File: config.mk
export PLATFORM = asap7
export DESIGN_NAME = blink_sequencer
export DESIGN_NICKNAME = d
export VERILOG_FILES = /design/src/rtl/blink_sequencer.sv
export SDC_FILE = /design/constraint.sdc
export NUM_CORES = 1
export LEC_CHECK = 0
export ABC_CLOCK_PERIOD_IN_PS = 250
export BUFFER_PORTS_ARGS = -buffer_cell BUFx2_ASAP7_75t_R
export CORE_ASPECT_RATIO = 1.75
export CORE_MARGIN = 0.5
export CORE_UTILIZATION = 25
export CORNER = BC
export CTS_CLUSTER_DIAMETER = 25
export DETAILED_ROUTE_END_ITERATION = 8
export PLACE_DENSITY = 0.41
export SYNTH_ARGS = -nofsm -noshare
export SYNTH_HDL_FRONTEND = slang
export SYNTH_SLANG_ARGS = --single-unit
File: constraint.sdc
# times in ps, capacitances in fF
create_clock -name clk -period 250 [get_ports clk]
set_input_delay 37.5 -clock clk [delete_from_list [all_inputs] [get_ports clk]]
set_output_delay 37.5 -clock clk [all_outputs]
set_load 2 [all_outputs]
File: src/rtl/blink_sequencer.sv
// LED blink sequencer: emits `count` on/off pulses whose on and off phases last
// on_len and off_len ticks, where one tick is CLK_DIV clock cycles.
module blink_sequencer #(
  parameter int unsigned CLK_DIV = 25000000,
  parameter int unsigned W       = 8
) (
  input  logic         clk,
  input  logic         aclr,
  input  logic         start,
  input  logic         stop,
  input  logic [W-1:0] on_len,
  input  logic [W-1:0] off_len,
  input  logic [W-1:0] count,
  output logic         led,
  output logic         busy,
  output logic         done,
  output logic [W-1:0] remaining
);

  localparam int unsigned   PW      = $clog2(CLK_DIV);
  localparam logic [PW-1:0] PresMax = PW'(CLK_DIV - 1);
  localparam logic [W-1:0]  One     = W'(1);

  typedef enum logic [1:0] {StIdle, StOn, StOff} state_e;

  state_e        state_q, state_d;
  logic [PW-1:0] presc_q, presc_d;
  logic [W-1:0]  phase_q, phase_d;
  logic [W-1:0]  on_len_q, on_len_d;
  logic [W-1:0]  off_len_q, off_len_d;
  logic [W-1:0]  remaining_q, remaining_d;
  logic          led_q, led_d;
  logic          busy_q, busy_d;
  logic          done_q, done_d;
  logic          tick;

  // The prescaler only advances while busy, so a tick is never seen in idle.
  assign tick = busy_q && (presc_q == PresMax);

  // Next-state logic: operand capture, phase timing and abort handling.
  always_comb begin
    state_d     = state_q;
    presc_d     = presc_q;
    phase_d     = phase_q;
    on_len_d    = on_len_q;
    off_len_d   = off_len_q;
    remaining_d = remaining_q;
    done_d      = 1'b0;

    unique case (state_q)
      StIdle: begin
        presc_d = '0;
        phase_d = '0;
        if (start) begin
          // Zero lengths behave as one tick so a phase can never stall.
          on_len_d    = (on_len == '0) ? One : on_len;
          off_len_d   = (off_len == '0) ? One : off_len;
          remaining_d = count;
          if (count == '0) begin
            done_d = 1'b1;
          end else begin
            state_d = StOn;
          end
        end
      end

      StOn, StOff: begin
        if (stop) begin
          // Abort takes priority over any tick on the same edge.
          state_d     = StIdle;
          presc_d     = '0;
          phase_d     = '0;
          remaining_d = '0;
        end else begin
          // Prescaler runs free across ON/OFF boundaries.
          presc_d = tick ? '0 : presc_q + PW'(1);
          if (tick) begin
            if (state_q == StOn && phase_q == on_len_q - One) begin
              state_d = StOff;
              phase_d = '0;
            end else if (state_q == StOff && phase_q == off_len_q - One) begin
              phase_d = '0;
              if (remaining_q > One) begin
                remaining_d = remaining_q - One;
                state_d     = StOn;
              end else begin
                remaining_d = '0;
                state_d     = StIdle;
                done_d      = 1'b1;
              end
            end else begin
              phase_d = phase_q + One;
            end
          end
        end
      end

      default: state_d = StIdle;
    endcase

    led_d  = (state_d == StOn);
    busy_d = (state_d != StIdle);
  end

  // State and registered outputs; reset clears everything including captured operands.
  always_ff @(posedge clk or negedge aclr) begin
    if (!aclr) begin
      state_q     <= StIdle;
      presc_q     <= '0;
      phase_q     <= '0;
      on_len_q    <= '0;
      off_len_q   <= '0;
      remaining_q <= '0;
      led_q       <= 1'b0;
      busy_q      <= 1'b0;
      done_q      <= 1'b0;
    end else begin
      state_q     <= state_d;
      presc_q     <= presc_d;
      phase_q     <= phase_d;
      on_len_q    <= on_len_d;
      off_len_q   <= off_len_d;
      remaining_q <= remaining_d;
      led_q       <= led_d;
      busy_q      <= busy_d;
      done_q      <= done_d;
    end
  end

  assign led       = led_q;
  assign busy      = busy_q;
  assign done      = done_q;
  assign remaining = remaining_q;

endmodule

==> report_table.html, run 1 <==
<table>
<tr><th>Metric</th><th>Value</th></tr>
<tr><th colspan="2">Detailed routing</th></tr>
<tr><td>Detailed Routing Iterations Pass 1</td><td>4</td></tr>
<tr><td>Average vias per placed instance</td><td>between 5 and 6</td></tr>
<tr><td>Number of vias in the routed layout</td><td>between 3000 and 4000</td></tr>
<tr><td>Count of nets left with antenna violations after detail routing</td><td>0</td></tr>
<tr><td>Initial DRC count</td><td>30</td></tr>
<tr><td>Total wirelength of the detailed-routed design</td><td>1170 um</td></tr>
<tr><td>Number of remaining DRC errors</td><td>0</td></tr>
<tr><td>Routed length per placed instance</td><td>between 1.5 and 2 um</td></tr>
<tr><th colspan="2">Clock network</th></tr>
<tr><td>CTS tree</td><td>done</td></tr>
<tr><td>Clock Root Buffer</td><td>BUFx4</td></tr>
<tr><td>Clk pin slew, worst setup/hold paths</td><td>~16 ps</td></tr>
<tr><td>Number of buffers on the longest clock path</td><td>2</td></tr>
<tr><td>Count of clock tree sinks</td><td>roughly 60</td></tr>
<tr><td>H-tree depth</td><td>3</td></tr>
<tr><td>Clock latency at the later pin of the worst-skew pair</td><td>47 ps</td></tr>
<tr><td>Number of clock buffers inserted by TritonCTS</td><td>9</td></tr>
<tr><th colspan="2">Pwr</th></tr>
<tr><td>Max VDD drop</td><td>~4.6 mV</td></tr>
<tr><td>Tot Pwr</td><td>around 1.2 mW</td></tr>
<tr><td>Static Leak</td><td>slightly below 40 nW</td></tr>
<tr><td>Areal power density over the cells</td><td>~17000 nW/um^2</td></tr>
<tr><th colspan="2">Global routing</th></tr>
<tr><td>Number of global-route vias before repair</td><td>roughly 3800</td></tr>
<tr><td>Sum of overflow across all layers after global routing</td><td>0</td></tr>
<tr><td>M2 demand-to-capacity share in global routing</td><td>0.114</td></tr>
<tr><td>M3 GRT Util</td><td>0.146</td></tr>
<tr><td>First-pass GRT wire length</td><td>between 1500 and 2000 um</td></tr>
<tr><td>Overall track demand over capacity in global routing</td><td>0.0619</td></tr>
<tr><td>M4 routing resource usage after global routing</td><td>0.0152</td></tr>
<tr><td>Busiest layer in global routing</td><td>M3</td></tr>
<tr><td>Pin count of the biggest net entering global routing</td><td>62</td></tr>
<tr><th colspan="2">Yosys</th></tr>
<tr><td>Netlist Area Pre-Place</td><td>roughly 53 sq um</td></tr>
<tr><td>Simple-gate portion of the synthesized area</td><td>0.302</td></tr>
<tr><td>Number of instances in the synthesized netlist</td><td>358</td></tr>
<tr><td>Post-synthesis share of cell area spent on xor and xnor gates</td><td>0.0909</td></tr>
<tr><td>Mean area per synthesized cell</td><td>0.148 sq um</td></tr>
<tr><td>Number of synthesized register bits</td><td>~60</td></tr>
<tr><td>Dominant combinational cell family by area after synthesis</td><td>simple AND/OR/NAND/NOR gates</td></tr>
<tr><td>Adder-Cell Fraction of Synth Area</td><td>0</td></tr>
<tr><td>Synth cell types</td><td>37</td></tr>
<tr><td>Total number of yosys warnings</td><td>1</td></tr>
<tr><td>Fraction of the mapped netlist area in compound gates</td><td>0.135</td></tr>
<tr><td>Fraction of the yosys area taken by sequential cells</td><td>0.437</td></tr>
<tr><th colspan="2">Final layout</th></tr>
<tr><td>Layout Area Growth over Synthesis</td><td>31.9%</td></tr>
<tr><td>Final instance count without filler cells</td><td>approximately 670</td></tr>
<tr><td>Number of antenna cells inserted</td><td>0</td></tr>
<tr><td>Share of cells above drive strength 1</td><td>0.391</td></tr>
<tr><td>Final std cell area, no fill</td><td>~70 sq um</td></tr>
<tr><td>Fill cell instance count of the final layout</td><td>1014</td></tr>
<tr><td>Layout Nets</td><td>around 550</td></tr>
<tr><td>Post-layout util</td><td>0.334</td></tr>
<tr><td>Area taken by flip-flops and latches</td><td>~23 sq um</td></tr>
<tr><td>Multi-input logic area</td><td>around 28 sq um</td></tr>
<tr><th colspan="2">Outcome</th></tr>
<tr><td>Failing checks</td><td>negative setup slack</td></tr>
<tr><td>Status</td><td>finished with violations</td></tr>
<tr><th colspan="2">STA</th></tr>
<tr><td>Worst Clk Skew</td><td>between 3 and 4 ps</td></tr>
<tr><td>Minimum clock period</td><td>~270 ps</td></tr>
<tr><td>Worst hold margin</td><td>roughly 3.4 ps</td></tr>
<tr><td>Setup repair after global routing missed its margin</td><td>yes</td></tr>
<tr><td>Setup-violating endpoint count in the final report</td><td>9</td></tr>
<tr><td>Worst-case headroom to the max-slew limit</td><td>0.707</td></tr>
<tr><td>Accumulated negative setup slack</td><td>-79.7 ps</td></tr>
<tr><td>Final clock period utilization by the worst path</td><td>1.07</td></tr>
<tr><td>Worst Tran Pin Value</td><td>between 90 and 100 ps</td></tr>
<tr><td>Number of max-slew violations in the final report</td><td>0</td></tr>
<tr><td>Highest clock rate</td><td>3750 MHz</td></tr>
<tr><td>Hold Vio Cnt, Final</td><td>0</td></tr>
<tr><td>PnR worst setup slack</td><td>-17.0 ps</td></tr>
<tr><th colspan="2">Place</th></tr>
<tr><td>Port Buffer Count</td><td>38</td></tr>
<tr><td>Post-placement cell count</td><td>between 600 and 700</td></tr>
<tr><td>Placement Cell Area</td><td>between 60 and 70 sq um</td></tr>
<tr><td>Worst setup timing slack at the placement stage</td><td>-14.8 ps</td></tr>
<tr><td>Final weighted congestion in routability-driven placement</td><td>between 0.5 and 0.6</td></tr>
<tr><td>Final HPWL DP</td><td>891 um</td></tr>
<tr><th colspan="2">Die</th></tr>
<tr><td>Area enclosed by the die boundary</td><td>approximately 240 sq um</td></tr>
<tr><td>I/O Pins</td><td>39</td></tr>
<tr><td>Initial core utilization</td><td>0.253</td></tr>
<tr><td>Core Box Area</td><td>209 sq um</td></tr>
<tr><td>Row count</td><td>71</td></tr>
<tr><td>Chip width</td><td>around 12 um</td></tr>
<tr><td>Die Height</td><td>20.3 um</td></tr>
<tr><th colspan="2">Setup path</th></tr>
<tr><td>Critical path capture point type</td><td>register</td></tr>
<tr><td>Worst Setup Start Kind</td><td>register</td></tr>
<tr><td>Critical path origin</td><td>presc_q[2]</td></tr>
<tr><td>Type of the worst setup path</td><td>reg2reg</td></tr>
<tr><td>Required time of the critical path</td><td>around 280 ps</td></tr>
<tr><td>Worst-path fanout max</td><td>5</td></tr>
<tr><td>Beginning of the worst register-to-register path</td><td>presc_q[2]</td></tr>
<tr><td>CP arrival</td><td>about 300 ps</td></tr>
<tr><th colspan="2">Worst hold path</th></tr>
<tr><td>Path type of the worst min-delay path</td><td>in2reg</td></tr>
<tr><td>Origin of the worst min-delay path</td><td>off_len[3]</td></tr>
<tr><th colspan="2">Job</th></tr>
<tr><td>Max-cap violations</td><td>0</td></tr>
</table>
-- repair_timing --
item                                    in CTS  in global routing
setup buffers                                2                 10
endpoints found under the setup margin       7                 12
pin swaps                                    7                 11
hold endpoints to repair                     0                  3
gates resized for setup                      1                  6
hold buffers                                 0                  3
-- state kept, by name, indices dropped and copies added (netlist names), 8 cells and up --
signal,cells
remaining,8
presc_q,25
on_len_q,8
phase_q,8
off_len_q,8
-- routing by layer --
layer	wire length, um	vias to the layer above
M2	409	2159
M1	-	1533
M4	42	29
M6	0	0
M5	31	0
M3	686	115
M7	0	-
-- final cells by class --
cell class,count,share of cell area
flip-flops and latches,61,0.331
inverters,25,0.0157
clock buffers,14,0.0253
well taps,142,0.0593
repair buffers,107,0.129
multi-input cells,261,0.402
tie cells,61,0.0382
-- worst max-delay path, stage by stage (launching register included) --
cell         delay [ps]
DFFASRHQNx1          44
OR4x1                37
OR5x2                41
OR4x1                27
BUFx3                16
OR3x4                32
OR2x2                19
XOR2x2               23
AND2x2               14
-- synthesized netlist by cell type, drive strengths merged --
cell | instances | share of area
DFFASRHQN | 61 | 0.44
AND3 | 39 | 0.064
NAND2 | 29 | 0.048
INV | 25 | 0.021
AO21 | 22 | 0.036
NOR2 | 19 | 0.032
OR4 | 19 | 0.037
OR2 | 17 | 0.030
OR3 | 16 | 0.029
XOR2 | 16 | 0.048
XNOR2 | 14 | 0.042
AND2 | 12 | 0.021
OA21 | 11 | 0.021
BUF | 10 | 0.014
OAI21 | 8 | 0.018
AO32 | 6 | 0.013
OR5 | 5 | 0.011
AO221 | 4 | 0.011
AOI21 | 4 | 0.0088
AND4 | 3 | 0.0058
NAND3 | 3 | 0.0091
NOR3 | 3 | 0.0091
AND5 | 2 | 0.0044
AO211 | 2 | 0.0088
AO22 | 2 | 0.0050
OA211 | 2 | 0.0044
AOI211 | 1 | 0.0033
AOI22 | 1 | 0.0028
OA22 | 1 | 0.0028
TIEHI | 1 | 0.00083
-- cells by family (layout without fill, tap and decap cells) --
kind of cell,count (synthesis),in the layout
simple gates,167,167
compound gates,64,64
flops,61,61
buf+inv,35,146
xor+xnor,30,30
other cells,1,61
-- path summary, 6_finish.rpt --
path / to / slack, ps / cells past startpoint
setup / recovery: presc_q[14] / -17 / 8
hold / removal: off_len_q[3] / 3 / 2
setup reg to reg: presc_q[14] / -17 / 8
hold reg to reg: presc_q[18] / 52 / 2
max in group asynchronous: presc_q[19] / 214 / 2
min in group asynchronous: on_len_q[4] / 6 / 2
-- report_power, final --
group	switching (mW)	internal (mW)
combinational	0.212	0.248
clock	0.132	0.176
sequential	0.0584	0.333
-- placed cells by master (no fill, tap or decap), types with 10 or more instances in the layout --
| cell type | count |
|---|---|
| XOR2x2 | 16 |
| XNOR2x2 | 14 |
| OA21x2 | 11 |
| TIEHIx1 | 61 |
| AND2x2 | 11 |
| INVx1 | 25 |
| AND3x1 | 39 |
| OR4x1 | 18 |
| DFFASRHQNx1 | 61 |
| AO21x1 | 20 |
| BUFx2 | 43 |
| NOR2x1 | 18 |
| NAND2x1 | 29 |
| OR2x2 | 13 |
| OR3x1 | 10 |
| BUFx3 | 62 |
(Power assumes the default switching activity.)
==> inputs of run 2 (changes only) <==
Settings changed: ABC_CLOCK_PERIOD_IN_PS 250 to not set, SKIP_CTS_REPAIR_TIMING set to 1.
==> run 2 against run 1 <==
Effect of this change: the flow still finishes with violations (negative setup slack); clock power hardly changed; first-iteration DRC count is 67% higher; register-to-register slack hardly changed; combinational power hardly changed; sequential share of layout area is 0.15 points higher; clock skew is 0.084 ps lower; sequential power hardly changed; die area stayed put; routed wire length is 0.34% lower; critical endpoint unchanged.
==> report_table.html, run 2 (synthesis gave the netlist of run 1 again) <==
<table>
<tr><th>Metric</th><th>Value</th></tr>
<tr><th colspan="2">Outcome</th></tr>
<tr><td>Status</td><td>finished with violations</td></tr>
<tr><td>Failing checks</td><td>negative setup slack</td></tr>
<tr><th colspan="2">STA</th></tr>
<tr><td>Worst Tran Pin Value</td><td>roughly 95 ps</td></tr>
<tr><td>Accumulated negative setup slack</td><td>-53.4 ps</td></tr>
<tr><td>Minimum clock period</td><td>~270 ps</td></tr>
<tr><td>Hold Vio Cnt, Final</td><td>0</td></tr>
<tr><td>Final clock period utilization by the worst path</td><td>1.07</td></tr>
<tr><td>Worst-case headroom to the max-slew limit</td><td>0.703</td></tr>
<tr><td>Number of max-slew violations in the final report</td><td>0</td></tr>
<tr><td>Highest clock rate</td><td>between 3000 and 4000 MHz</td></tr>
<tr><td>Setup repair after global routing missed its margin</td><td>yes</td></tr>
<tr><td>PnR worst setup slack</td><td>-16.7 ps</td></tr>
<tr><td>Worst hold margin</td><td>3.56 ps</td></tr>
<tr><td>Worst Clk Skew</td><td>roughly 3.2 ps</td></tr>
<tr><td>Setup-violating endpoint count in the final report</td><td>8</td></tr>
<tr><th colspan="2">Setup path</th></tr>
<tr><td>Critical-path top delay cell</td><td>DFFASRHQNx1</td></tr>
<tr><td>Cells on worst reg2reg path</td><td>8</td></tr>
<tr><td>Worst-path fanout max</td><td>5</td></tr>
<tr><td>Logic depth of the worst path, buffers included</td><td>8</td></tr>
<tr><td>Cell family with most CP delay</td><td>simple AND/OR/NAND/NOR gates</td></tr>
<tr><td>Slack of the worst reg-to-reg path</td><td>-17 ps</td></tr>
<tr><td>Worst Setup Start Kind</td><td>register</td></tr>
<tr><td>Beginning of the worst register-to-register path</td><td>presc_q[3]</td></tr>
<tr><td>Highest cell delay on the worst timing path</td><td>~44 ps</td></tr>
<tr><td>Most Frequent Cell on Critical Path</td><td>OR4x1</td></tr>
<tr><td>Critical path buffer and inverter count</td><td>1</td></tr>
<tr><td>Required time of the critical path</td><td>~280 ps</td></tr>
<tr><td>Crit path cell chain</td><td>OR4x1 &gt; OR5x2 &gt; OR4x1 &gt; BUFx3 &gt; OR3x4 &gt; OR2x2 &gt; XOR2x2 &gt; AND2x2</td></tr>
<tr><td>Type of the worst setup path</td><td>reg2reg</td></tr>
<tr><td>CP arrival</td><td>between 300 and 400 ps</td></tr>
<tr><td>Critical path capture point type</td><td>register</td></tr>
<tr><td>End of the worst register-to-register path</td><td>presc_q[14]</td></tr>
<tr><th colspan="2">Pwr</th></tr>
<tr><td>Share of power burned in the clock network</td><td>0.265</td></tr>
<tr><td>Switching power summed over all nets</td><td>0.402 mW</td></tr>
<tr><td>Net switching fraction of the power</td><td>0.346</td></tr>
<tr><td>Tot Pwr</td><td>1.16 mW</td></tr>
<tr><td>Total internal power</td><td>0.759 mW</td></tr>
<tr><td>Static Leak</td><td>roughly 38 nW</td></tr>
<tr><td>Combinational Power Share</td><td>0.399</td></tr>
<tr><td>Max VDD drop</td><td>around 4.6 mV</td></tr>
<tr><td>Fraction of power consumed by sequential logic</td><td>0.336</td></tr>
<tr><td>Areal power density over the cells</td><td>16700 nW/um^2</td></tr>
<tr><th colspan="2">Clock network</th></tr>
<tr><td>Count of clock tree sinks</td><td>61</td></tr>
<tr><td>CTS tree</td><td>done</td></tr>
<tr><td>Number of buffers on the longest clock path</td><td>2</td></tr>
<tr><td>Clock Root Buffer</td><td>BUFx4</td></tr>
<tr><td>Clk pin slew, worst setup/hold paths</td><td>between 15 and 20 ps</td></tr>
<tr><td>Number of clock buffers inserted by TritonCTS</td><td>9</td></tr>
<tr><td>Clock latency at the later pin of the worst-skew pair</td><td>about 47 ps</td></tr>
<tr><td>H-tree depth</td><td>3</td></tr>
<tr><th colspan="2">Final layout</th></tr>
<tr><td>Fill cell instance count of the final layout</td><td>a little over 1000</td></tr>
<tr><td>Multi-input logic area</td><td>28.0 sq um</td></tr>
<tr><td>Layout Area Growth over Synthesis</td><td>31.3%</td></tr>
<tr><td>Layout Nets</td><td>roughly 550</td></tr>
<tr><td>Share of cells above drive strength 1</td><td>0.387</td></tr>
<tr><td>Post-layout util</td><td>0.333</td></tr>
<tr><td>Most used cells in the layout excluding fill and tap cells</td><td>DFFASRHQNx1, TIEHIx1, BUFx3, BUFx2, AND3x1</td></tr>
<tr><td>Register with the highest flop count</td><td>presc_q</td></tr>
<tr><td>Final std cell area, no fill</td><td>between 60 and 70 sq um</td></tr>
<tr><td>Area taken by flip-flops and latches</td><td>23.1 sq um</td></tr>
<tr><td>Number of flip-flops in the largest register</td><td>25</td></tr>
<tr><td>Final instance count without filler cells</td><td>roughly 670</td></tr>
<tr><td>Number of antenna cells inserted</td><td>0</td></tr>
<tr><th colspan="2">Die</th></tr>
<tr><td>Initial core utilization</td><td>0.253</td></tr>
<tr><td>Die Height</td><td>20.3 um</td></tr>
<tr><td>Row count</td><td>71</td></tr>
<tr><td>I/O Pins</td><td>39</td></tr>
<tr><td>Core Box Area</td><td>between 200 and 250 sq um</td></tr>
<tr><td>Area enclosed by the die boundary</td><td>roughly 240 sq um</td></tr>
<tr><td>Chip width</td><td>between 10 and 15 um</td></tr>
<tr><th colspan="2">Worst hold path</th></tr>
<tr><td>Worst-case hold path end point</td><td>off_len_q[3]</td></tr>
<tr><td>Hold Path Cell Cnt</td><td>2</td></tr>
<tr><td>Origin of the worst min-delay path</td><td>off_len[3]</td></tr>
<tr><td>Path type of the worst min-delay path</td><td>in2reg</td></tr>
<tr><th colspan="2">Place</th></tr>
<tr><td>Post-placement cell count</td><td>642</td></tr>
<tr><td>Final weighted congestion in routability-driven placement</td><td>0.534</td></tr>
<tr><td>Port Buffer Count</td><td>38</td></tr>
<tr><td>Final HPWL DP</td><td>between 800 and 900 um</td></tr>
<tr><td>Placement Cell Area</td><td>approximately 67 sq um</td></tr>
<tr><td>Worst setup timing slack at the placement stage</td><td>-14.8 ps</td></tr>
<tr><th colspan="2">Detailed routing</th></tr>
<tr><td>Average vias per placed instance</td><td>5.71</td></tr>
<tr><td>Number of vias in the routed layout</td><td>3817</td></tr>
<tr><td>Detailed Routing Iterations Pass 1</td><td>3</td></tr>
<tr><td>Count of nets left with antenna violations after detail routing</td><td>0</td></tr>
<tr><td>Initial DRC count</td><td>50</td></tr>
<tr><td>Number of remaining DRC errors</td><td>0</td></tr>
<tr><td>Total wirelength of the detailed-routed design</td><td>between 1000 and 1500 um</td></tr>
<tr><td>Routed length per placed instance</td><td>around 1.7 um</td></tr>
<tr><th colspan="2">Global routing</th></tr>
<tr><td>First-pass GRT wire length</td><td>about 1900 um</td></tr>
<tr><td>Sum of overflow across all layers after global routing</td><td>0</td></tr>
<tr><td>Pin count of the biggest net entering global routing</td><td>just over 60</td></tr>
<tr><td>Overall track demand over capacity in global routing</td><td>0.0617</td></tr>
<tr><td>Number of global-route vias before repair</td><td>approximately 3800</td></tr>
<tr><th colspan="2">Job</th></tr>
<tr><td>Max-cap violations</td><td>0</td></tr>
</table>
-- run 2: worst max path at each step --
stage / start / slack, ps / endpoint
floorplan: presc_q[0] / -28 / presc_q[24]
global placement: presc_q[0] / -13 / presc_q[24]
detailed placement: presc_q[2] / -15 / presc_q[24]
CTS: presc_q[2] / -17 / presc_q[24]
global route: presc_q[3] / -22 / presc_q[14]
finish: presc_q[3] / -17 / presc_q[14]
-- run 2: area by class of cell --
type | instances | area share
timing repair buffer | 105 | 0.126
tap | 142 | 0.0595
sequential | 61 | 0.332
clock buffer | 14 | 0.0254
multi-input combinational | 261 | 0.403
inverter | 25 | 0.0157
tie | 61 | 0.0384
-- run 2: power by group through the flow --
stage | Combinational [mW] | Sequential (mW) | Clock (mW)
after detailed placement | 0.451 | 0.400 | 0
after CTS | 0.453 | 0.393 | 0.316
after global placement | 0.450 | 0.400 | 0
final | 0.463 | 0.390 | 0.308
after global routing | 0.486 | 0.395 | 0.327
after floorplan | 0.337 | 0.397 | 0
-- run 2: per-layer routing --
| layer | routed length [um] | part of all wire | GRT usage |
|---|---|---|---|
| M2 | 412 | 0.35 | 0.113 |
| M3 | 678 | 0.58 | 0.146 |
| M4 | 43 | 0.037 | 0.0152 |
| M5 | 31 | 0.027 | 0.0218 |
| M6 | 0 | 0 | 0 |
| M7 | 0 | 0 | 0 |
==> inputs of run 3 (changes only) <==
Settings changed: GPL_TIMING_DRIVEN set to 0.
==> run 3 against run 2 <==
Effect of this change: the flow still finishes with violations (negative setup slack); maximum frequency is 5.3% lower; core utilization is 0.18 points lower; hold slack got worse by 0.071 ps; first-iteration DRC count rose by 82%; die area did not move; worst setup slack got worse by 15 ps; final cell count shrank 0.90%; non-clock buffer count is 9 lower; critical endpoint is now presc_q[24]; largest cell class unchanged.
==> report_table.html, run 3 (synthesis gave the netlist of run 1 again) <==
<table>
<tr><th>Metric</th><th>Value</th></tr>
<tr><th colspan="2">Outcome</th></tr>
<tr><td>Status</td><td>finished with violations</td></tr>
<tr><td>Failing checks</td><td>negative setup slack</td></tr>
<tr><th colspan="2">Final layout</th></tr>
<tr><td>Area taken by flip-flops and latches</td><td>23.1 sq um</td></tr>
<tr><td>Number of flip-flops in the largest register</td><td>25</td></tr>
<tr><td>Share of cells above drive strength 1</td><td>0.386</td></tr>
<tr><td>Fill cell instance count of the final layout</td><td>about 1000</td></tr>
<tr><td>Number of antenna cells inserted</td><td>0</td></tr>
<tr><td>Post-layout util</td><td>0.331</td></tr>
<tr><td>Layout Nets</td><td>roughly 540</td></tr>
<tr><td>Layout Area Growth over Synthesis</td><td>30.6%</td></tr>
<tr><td>Multi-input logic area</td><td>roughly 28 sq um</td></tr>
<tr><td>Most used cells in the layout excluding fill and tap cells</td><td>DFFASRHQNx1, TIEHIx1, BUFx2, BUFx3, AND3x1</td></tr>
<tr><td>Register with the highest flop count</td><td>presc_q</td></tr>
<tr><th colspan="2">Clock network</th></tr>
<tr><td>H-tree depth</td><td>3</td></tr>
<tr><td>Count of clock tree sinks</td><td>61</td></tr>
<tr><td>Number of clock buffers inserted by TritonCTS</td><td>9</td></tr>
<tr><td>Clock Root Buffer</td><td>BUFx4</td></tr>
<tr><td>CTS tree</td><td>done</td></tr>
<tr><td>Clk pin slew, worst setup/hold paths</td><td>roughly 17 ps</td></tr>
<tr><td>Number of buffers on the longest clock path</td><td>2</td></tr>
<tr><td>Clock latency at the later pin of the worst-skew pair</td><td>between 40 and 50 ps</td></tr>
<tr><th colspan="2">Die</th></tr>
<tr><td>Area enclosed by the die boundary</td><td>between 200 and 250 sq um</td></tr>
<tr><td>I/O Pins</td><td>39</td></tr>
<tr><td>Chip width</td><td>12.0 um</td></tr>
<tr><td>Initial core utilization</td><td>0.253</td></tr>
<tr><td>Core Box Area</td><td>around 210 sq um</td></tr>
<tr><td>Row count</td><td>slightly above 70</td></tr>
<tr><td>Die Height</td><td>~20 um</td></tr>
<tr><th colspan="2">STA</th></tr>
<tr><td>Highest clock rate</td><td>roughly 3600 MHz</td></tr>
<tr><td>Setup repair after global routing missed its margin</td><td>yes</td></tr>
<tr><td>Final clock period utilization by the worst path</td><td>1.13</td></tr>
<tr><td>Accumulated negative setup slack</td><td>-264 ps</td></tr>
<tr><td>Worst Tran Pin Value</td><td>~220 ps</td></tr>
<tr><td>Hold Vio Cnt, Final</td><td>0</td></tr>
<tr><td>Setup-violating endpoint count in the final report</td><td>20</td></tr>
<tr><td>Worst Clk Skew</td><td>around 3.2 ps</td></tr>
<tr><td>Number of max-slew violations in the final report</td><td>0</td></tr>
<tr><td>Worst-case headroom to the max-slew limit</td><td>0.315</td></tr>
<tr><td>Minimum clock period</td><td>between 200 and 300 ps</td></tr>
<tr><td>PnR worst setup slack</td><td>-31.6 ps</td></tr>
<tr><th colspan="2">Global routing</th></tr>
<tr><td>Pin count of the biggest net entering global routing</td><td>between 60 and 70</td></tr>
<tr><td>Sum of overflow across all layers after global routing</td><td>0</td></tr>
<tr><td>Overall track demand over capacity in global routing</td><td>0.0603</td></tr>
<tr><td>Number of global-route vias before repair</td><td>3644</td></tr>
<tr><td>First-pass GRT wire length</td><td>about 1800 um</td></tr>
<tr><th colspan="2">Setup path</th></tr>
<tr><td>End of the worst register-to-register path</td><td>presc_q[24]</td></tr>
<tr><td>Worst Setup Start Kind</td><td>register</td></tr>
<tr><td>Cells on worst reg2reg path</td><td>7</td></tr>
<tr><td>Highest cell delay on the worst timing path</td><td>about 47 ps</td></tr>
<tr><td>Worst-path fanout max</td><td>5</td></tr>
<tr><td>Crit path cell chain</td><td>OR4x1 &gt; OR5x2 &gt; OR4x1 &gt; OR3x2 &gt; OR5x1 &gt; XOR2x2 &gt; AND2x4</td></tr>
<tr><td>Most Frequent Cell on Critical Path</td><td>OR4x1</td></tr>
<tr><td>Type of the worst setup path</td><td>reg2reg</td></tr>
<tr><td>Critical path capture point type</td><td>register</td></tr>
<tr><td>CP arrival</td><td>approximately 320 ps</td></tr>
<tr><td>Beginning of the worst register-to-register path</td><td>presc_q[0]</td></tr>
<tr><td>Required time of the critical path</td><td>between 200 and 300 ps</td></tr>
<tr><td>Slack of the worst reg-to-reg path</td><td>-32 ps</td></tr>
<tr><td>Critical-path top delay cell</td><td>DFFASRHQNx1</td></tr>
<tr><td>Critical path origin</td><td>presc_q[0]</td></tr>
<tr><th colspan="2">Worst hold path</th></tr>
<tr><td>Origin of the worst min-delay path</td><td>off_len[1]</td></tr>
<tr><td>Path type of the worst min-delay path</td><td>in2reg</td></tr>
<tr><td>Hold Path Cell Cnt</td><td>2</td></tr>
<tr><td>Worst-case hold path end point</td><td>off_len_q[1]</td></tr>
<tr><th colspan="2">Pwr</th></tr>
<tr><td>Static Leak</td><td>~37 nW</td></tr>
<tr><td>Total internal power</td><td>approximately 0.76 mW</td></tr>
<tr><td>Share of power burned in the clock network</td><td>0.275</td></tr>
<tr><td>Net switching fraction of the power</td><td>0.355</td></tr>
<tr><td>Max VDD drop</td><td>~6 mV</td></tr>
<tr><td>Areal power density over the cells</td><td>~17000 nW/um^2</td></tr>
<tr><td>Switching power summed over all nets</td><td>roughly 0.42 mW</td></tr>
<tr><td>Combinational Power Share</td><td>0.385</td></tr>
<tr><td>Fraction of power consumed by sequential logic</td><td>0.340</td></tr>
<tr><th colspan="2">Detailed routing</th></tr>
<tr><td>Detailed Routing Iterations Pass 1</td><td>4</td></tr>
<tr><td>Number of vias in the routed layout</td><td>between 3000 and 4000</td></tr>
<tr><td>Number of remaining DRC errors</td><td>0</td></tr>
<tr><td>Average vias per placed instance</td><td>5.89</td></tr>
<tr><td>Initial DRC count</td><td>~90</td></tr>
<tr><td>Routed length per placed instance</td><td>1.78 um</td></tr>
<tr><td>Count of nets left with antenna violations after detail routing</td><td>0</td></tr>
<tr><td>Total wirelength of the detailed-routed design</td><td>roughly 1200 um</td></tr>
<tr><th colspan="2">Place</th></tr>
<tr><td>Final weighted congestion in routability-driven placement</td><td>0.517</td></tr>
<tr><td>Final HPWL DP</td><td>between 800 and 900 um</td></tr>
<tr><td>Port Buffer Count</td><td>38</td></tr>
<tr><th colspan="2">Job</th></tr>
<tr><td>Max-cap violations</td><td>0</td></tr>
</table>
==> run 3: final cells by class <==
type | count | share of cell area
Multi-Input combinational cell | 262 | 0.412
Sequential cell | 61 | 0.334
Timing Repair Buffer | 86 | 0.101
Tap cell | 142 | 0.0599
Tie cell | 61 | 0.0386
Clock buffer | 14 | 0.0255
Inverter | 25 | 0.0158
Buffer | 10 | 0.0108
Clock inverter | 2 | 0.00211
==> run 3: through the flow <==
stage | cells | hold slack, ps | worst slack (ps) | power (mW) | instance area [sq um]
after floorplan | 418 | 20.6 | -28.4 | 0.734 | 55.6
after global placement | 598 | 48.1 | -48.2 | 0.822 | 62.5
after global routing | 663 | 0.197 | -37.9 | 1.22 | 69.2
after CTS | 614 | 0.546 | -53.0 | 1.15 | 64.4
after detailed placement | 598 | 48.8 | -49.1 | 0.824 | 62.5
final | 663 | 3.49 | -31.6 | 1.17 | 69.2
==> run 3: worst max-delay path: cells and delay by family, from the launching register on <==
family                    cells  cell delay [ps]
and+or+nand+nor               6              192
xor gates and xnor gates      1               27
DFF                           1               47
==> run 3: how the worst max path moves through the flow <==
| stage | endpoint | slack [ps] | cells after the start |
|---|---|---|---|
| after detailed placement | presc_q[21] | -49 | 7 |
| after CTS | presc_q[21] | -53 | 7 |
| final | presc_q[24] | -32 | 7 |
| after global placement | presc_q[21] | -48 | 7 |
| after floorplan | presc_q[24] | -28 | 7 |
| after global routing | presc_q[14] | -38 | 8 |
==> run 3: routing by layer <==
metal	up-vias	GRT usage	routed length (um)
M2	2246	0.117	427
M5	0	0.0231	34
M6	0	0	0
M3	117	0.137	676
M7	-	0	0
M4	27	0.0139	45
M1	1518	-	-
==> run 3: power groups by stage <==
| stage | registers, mW | clock network, mW | logic (mW) |
|---|---|---|---|
| final | 0.398 | 0.322 | 0.452 |
| after global routing | 0.403 | 0.340 | 0.474 |
| after CTS | 0.401 | 0.330 | 0.417 |
| after detailed placement | 0.408 | 0 | 0.416 |
| after global placement | 0.408 | 0 | 0.414 |
| after floorplan | 0.397 | 0 | 0.337 |
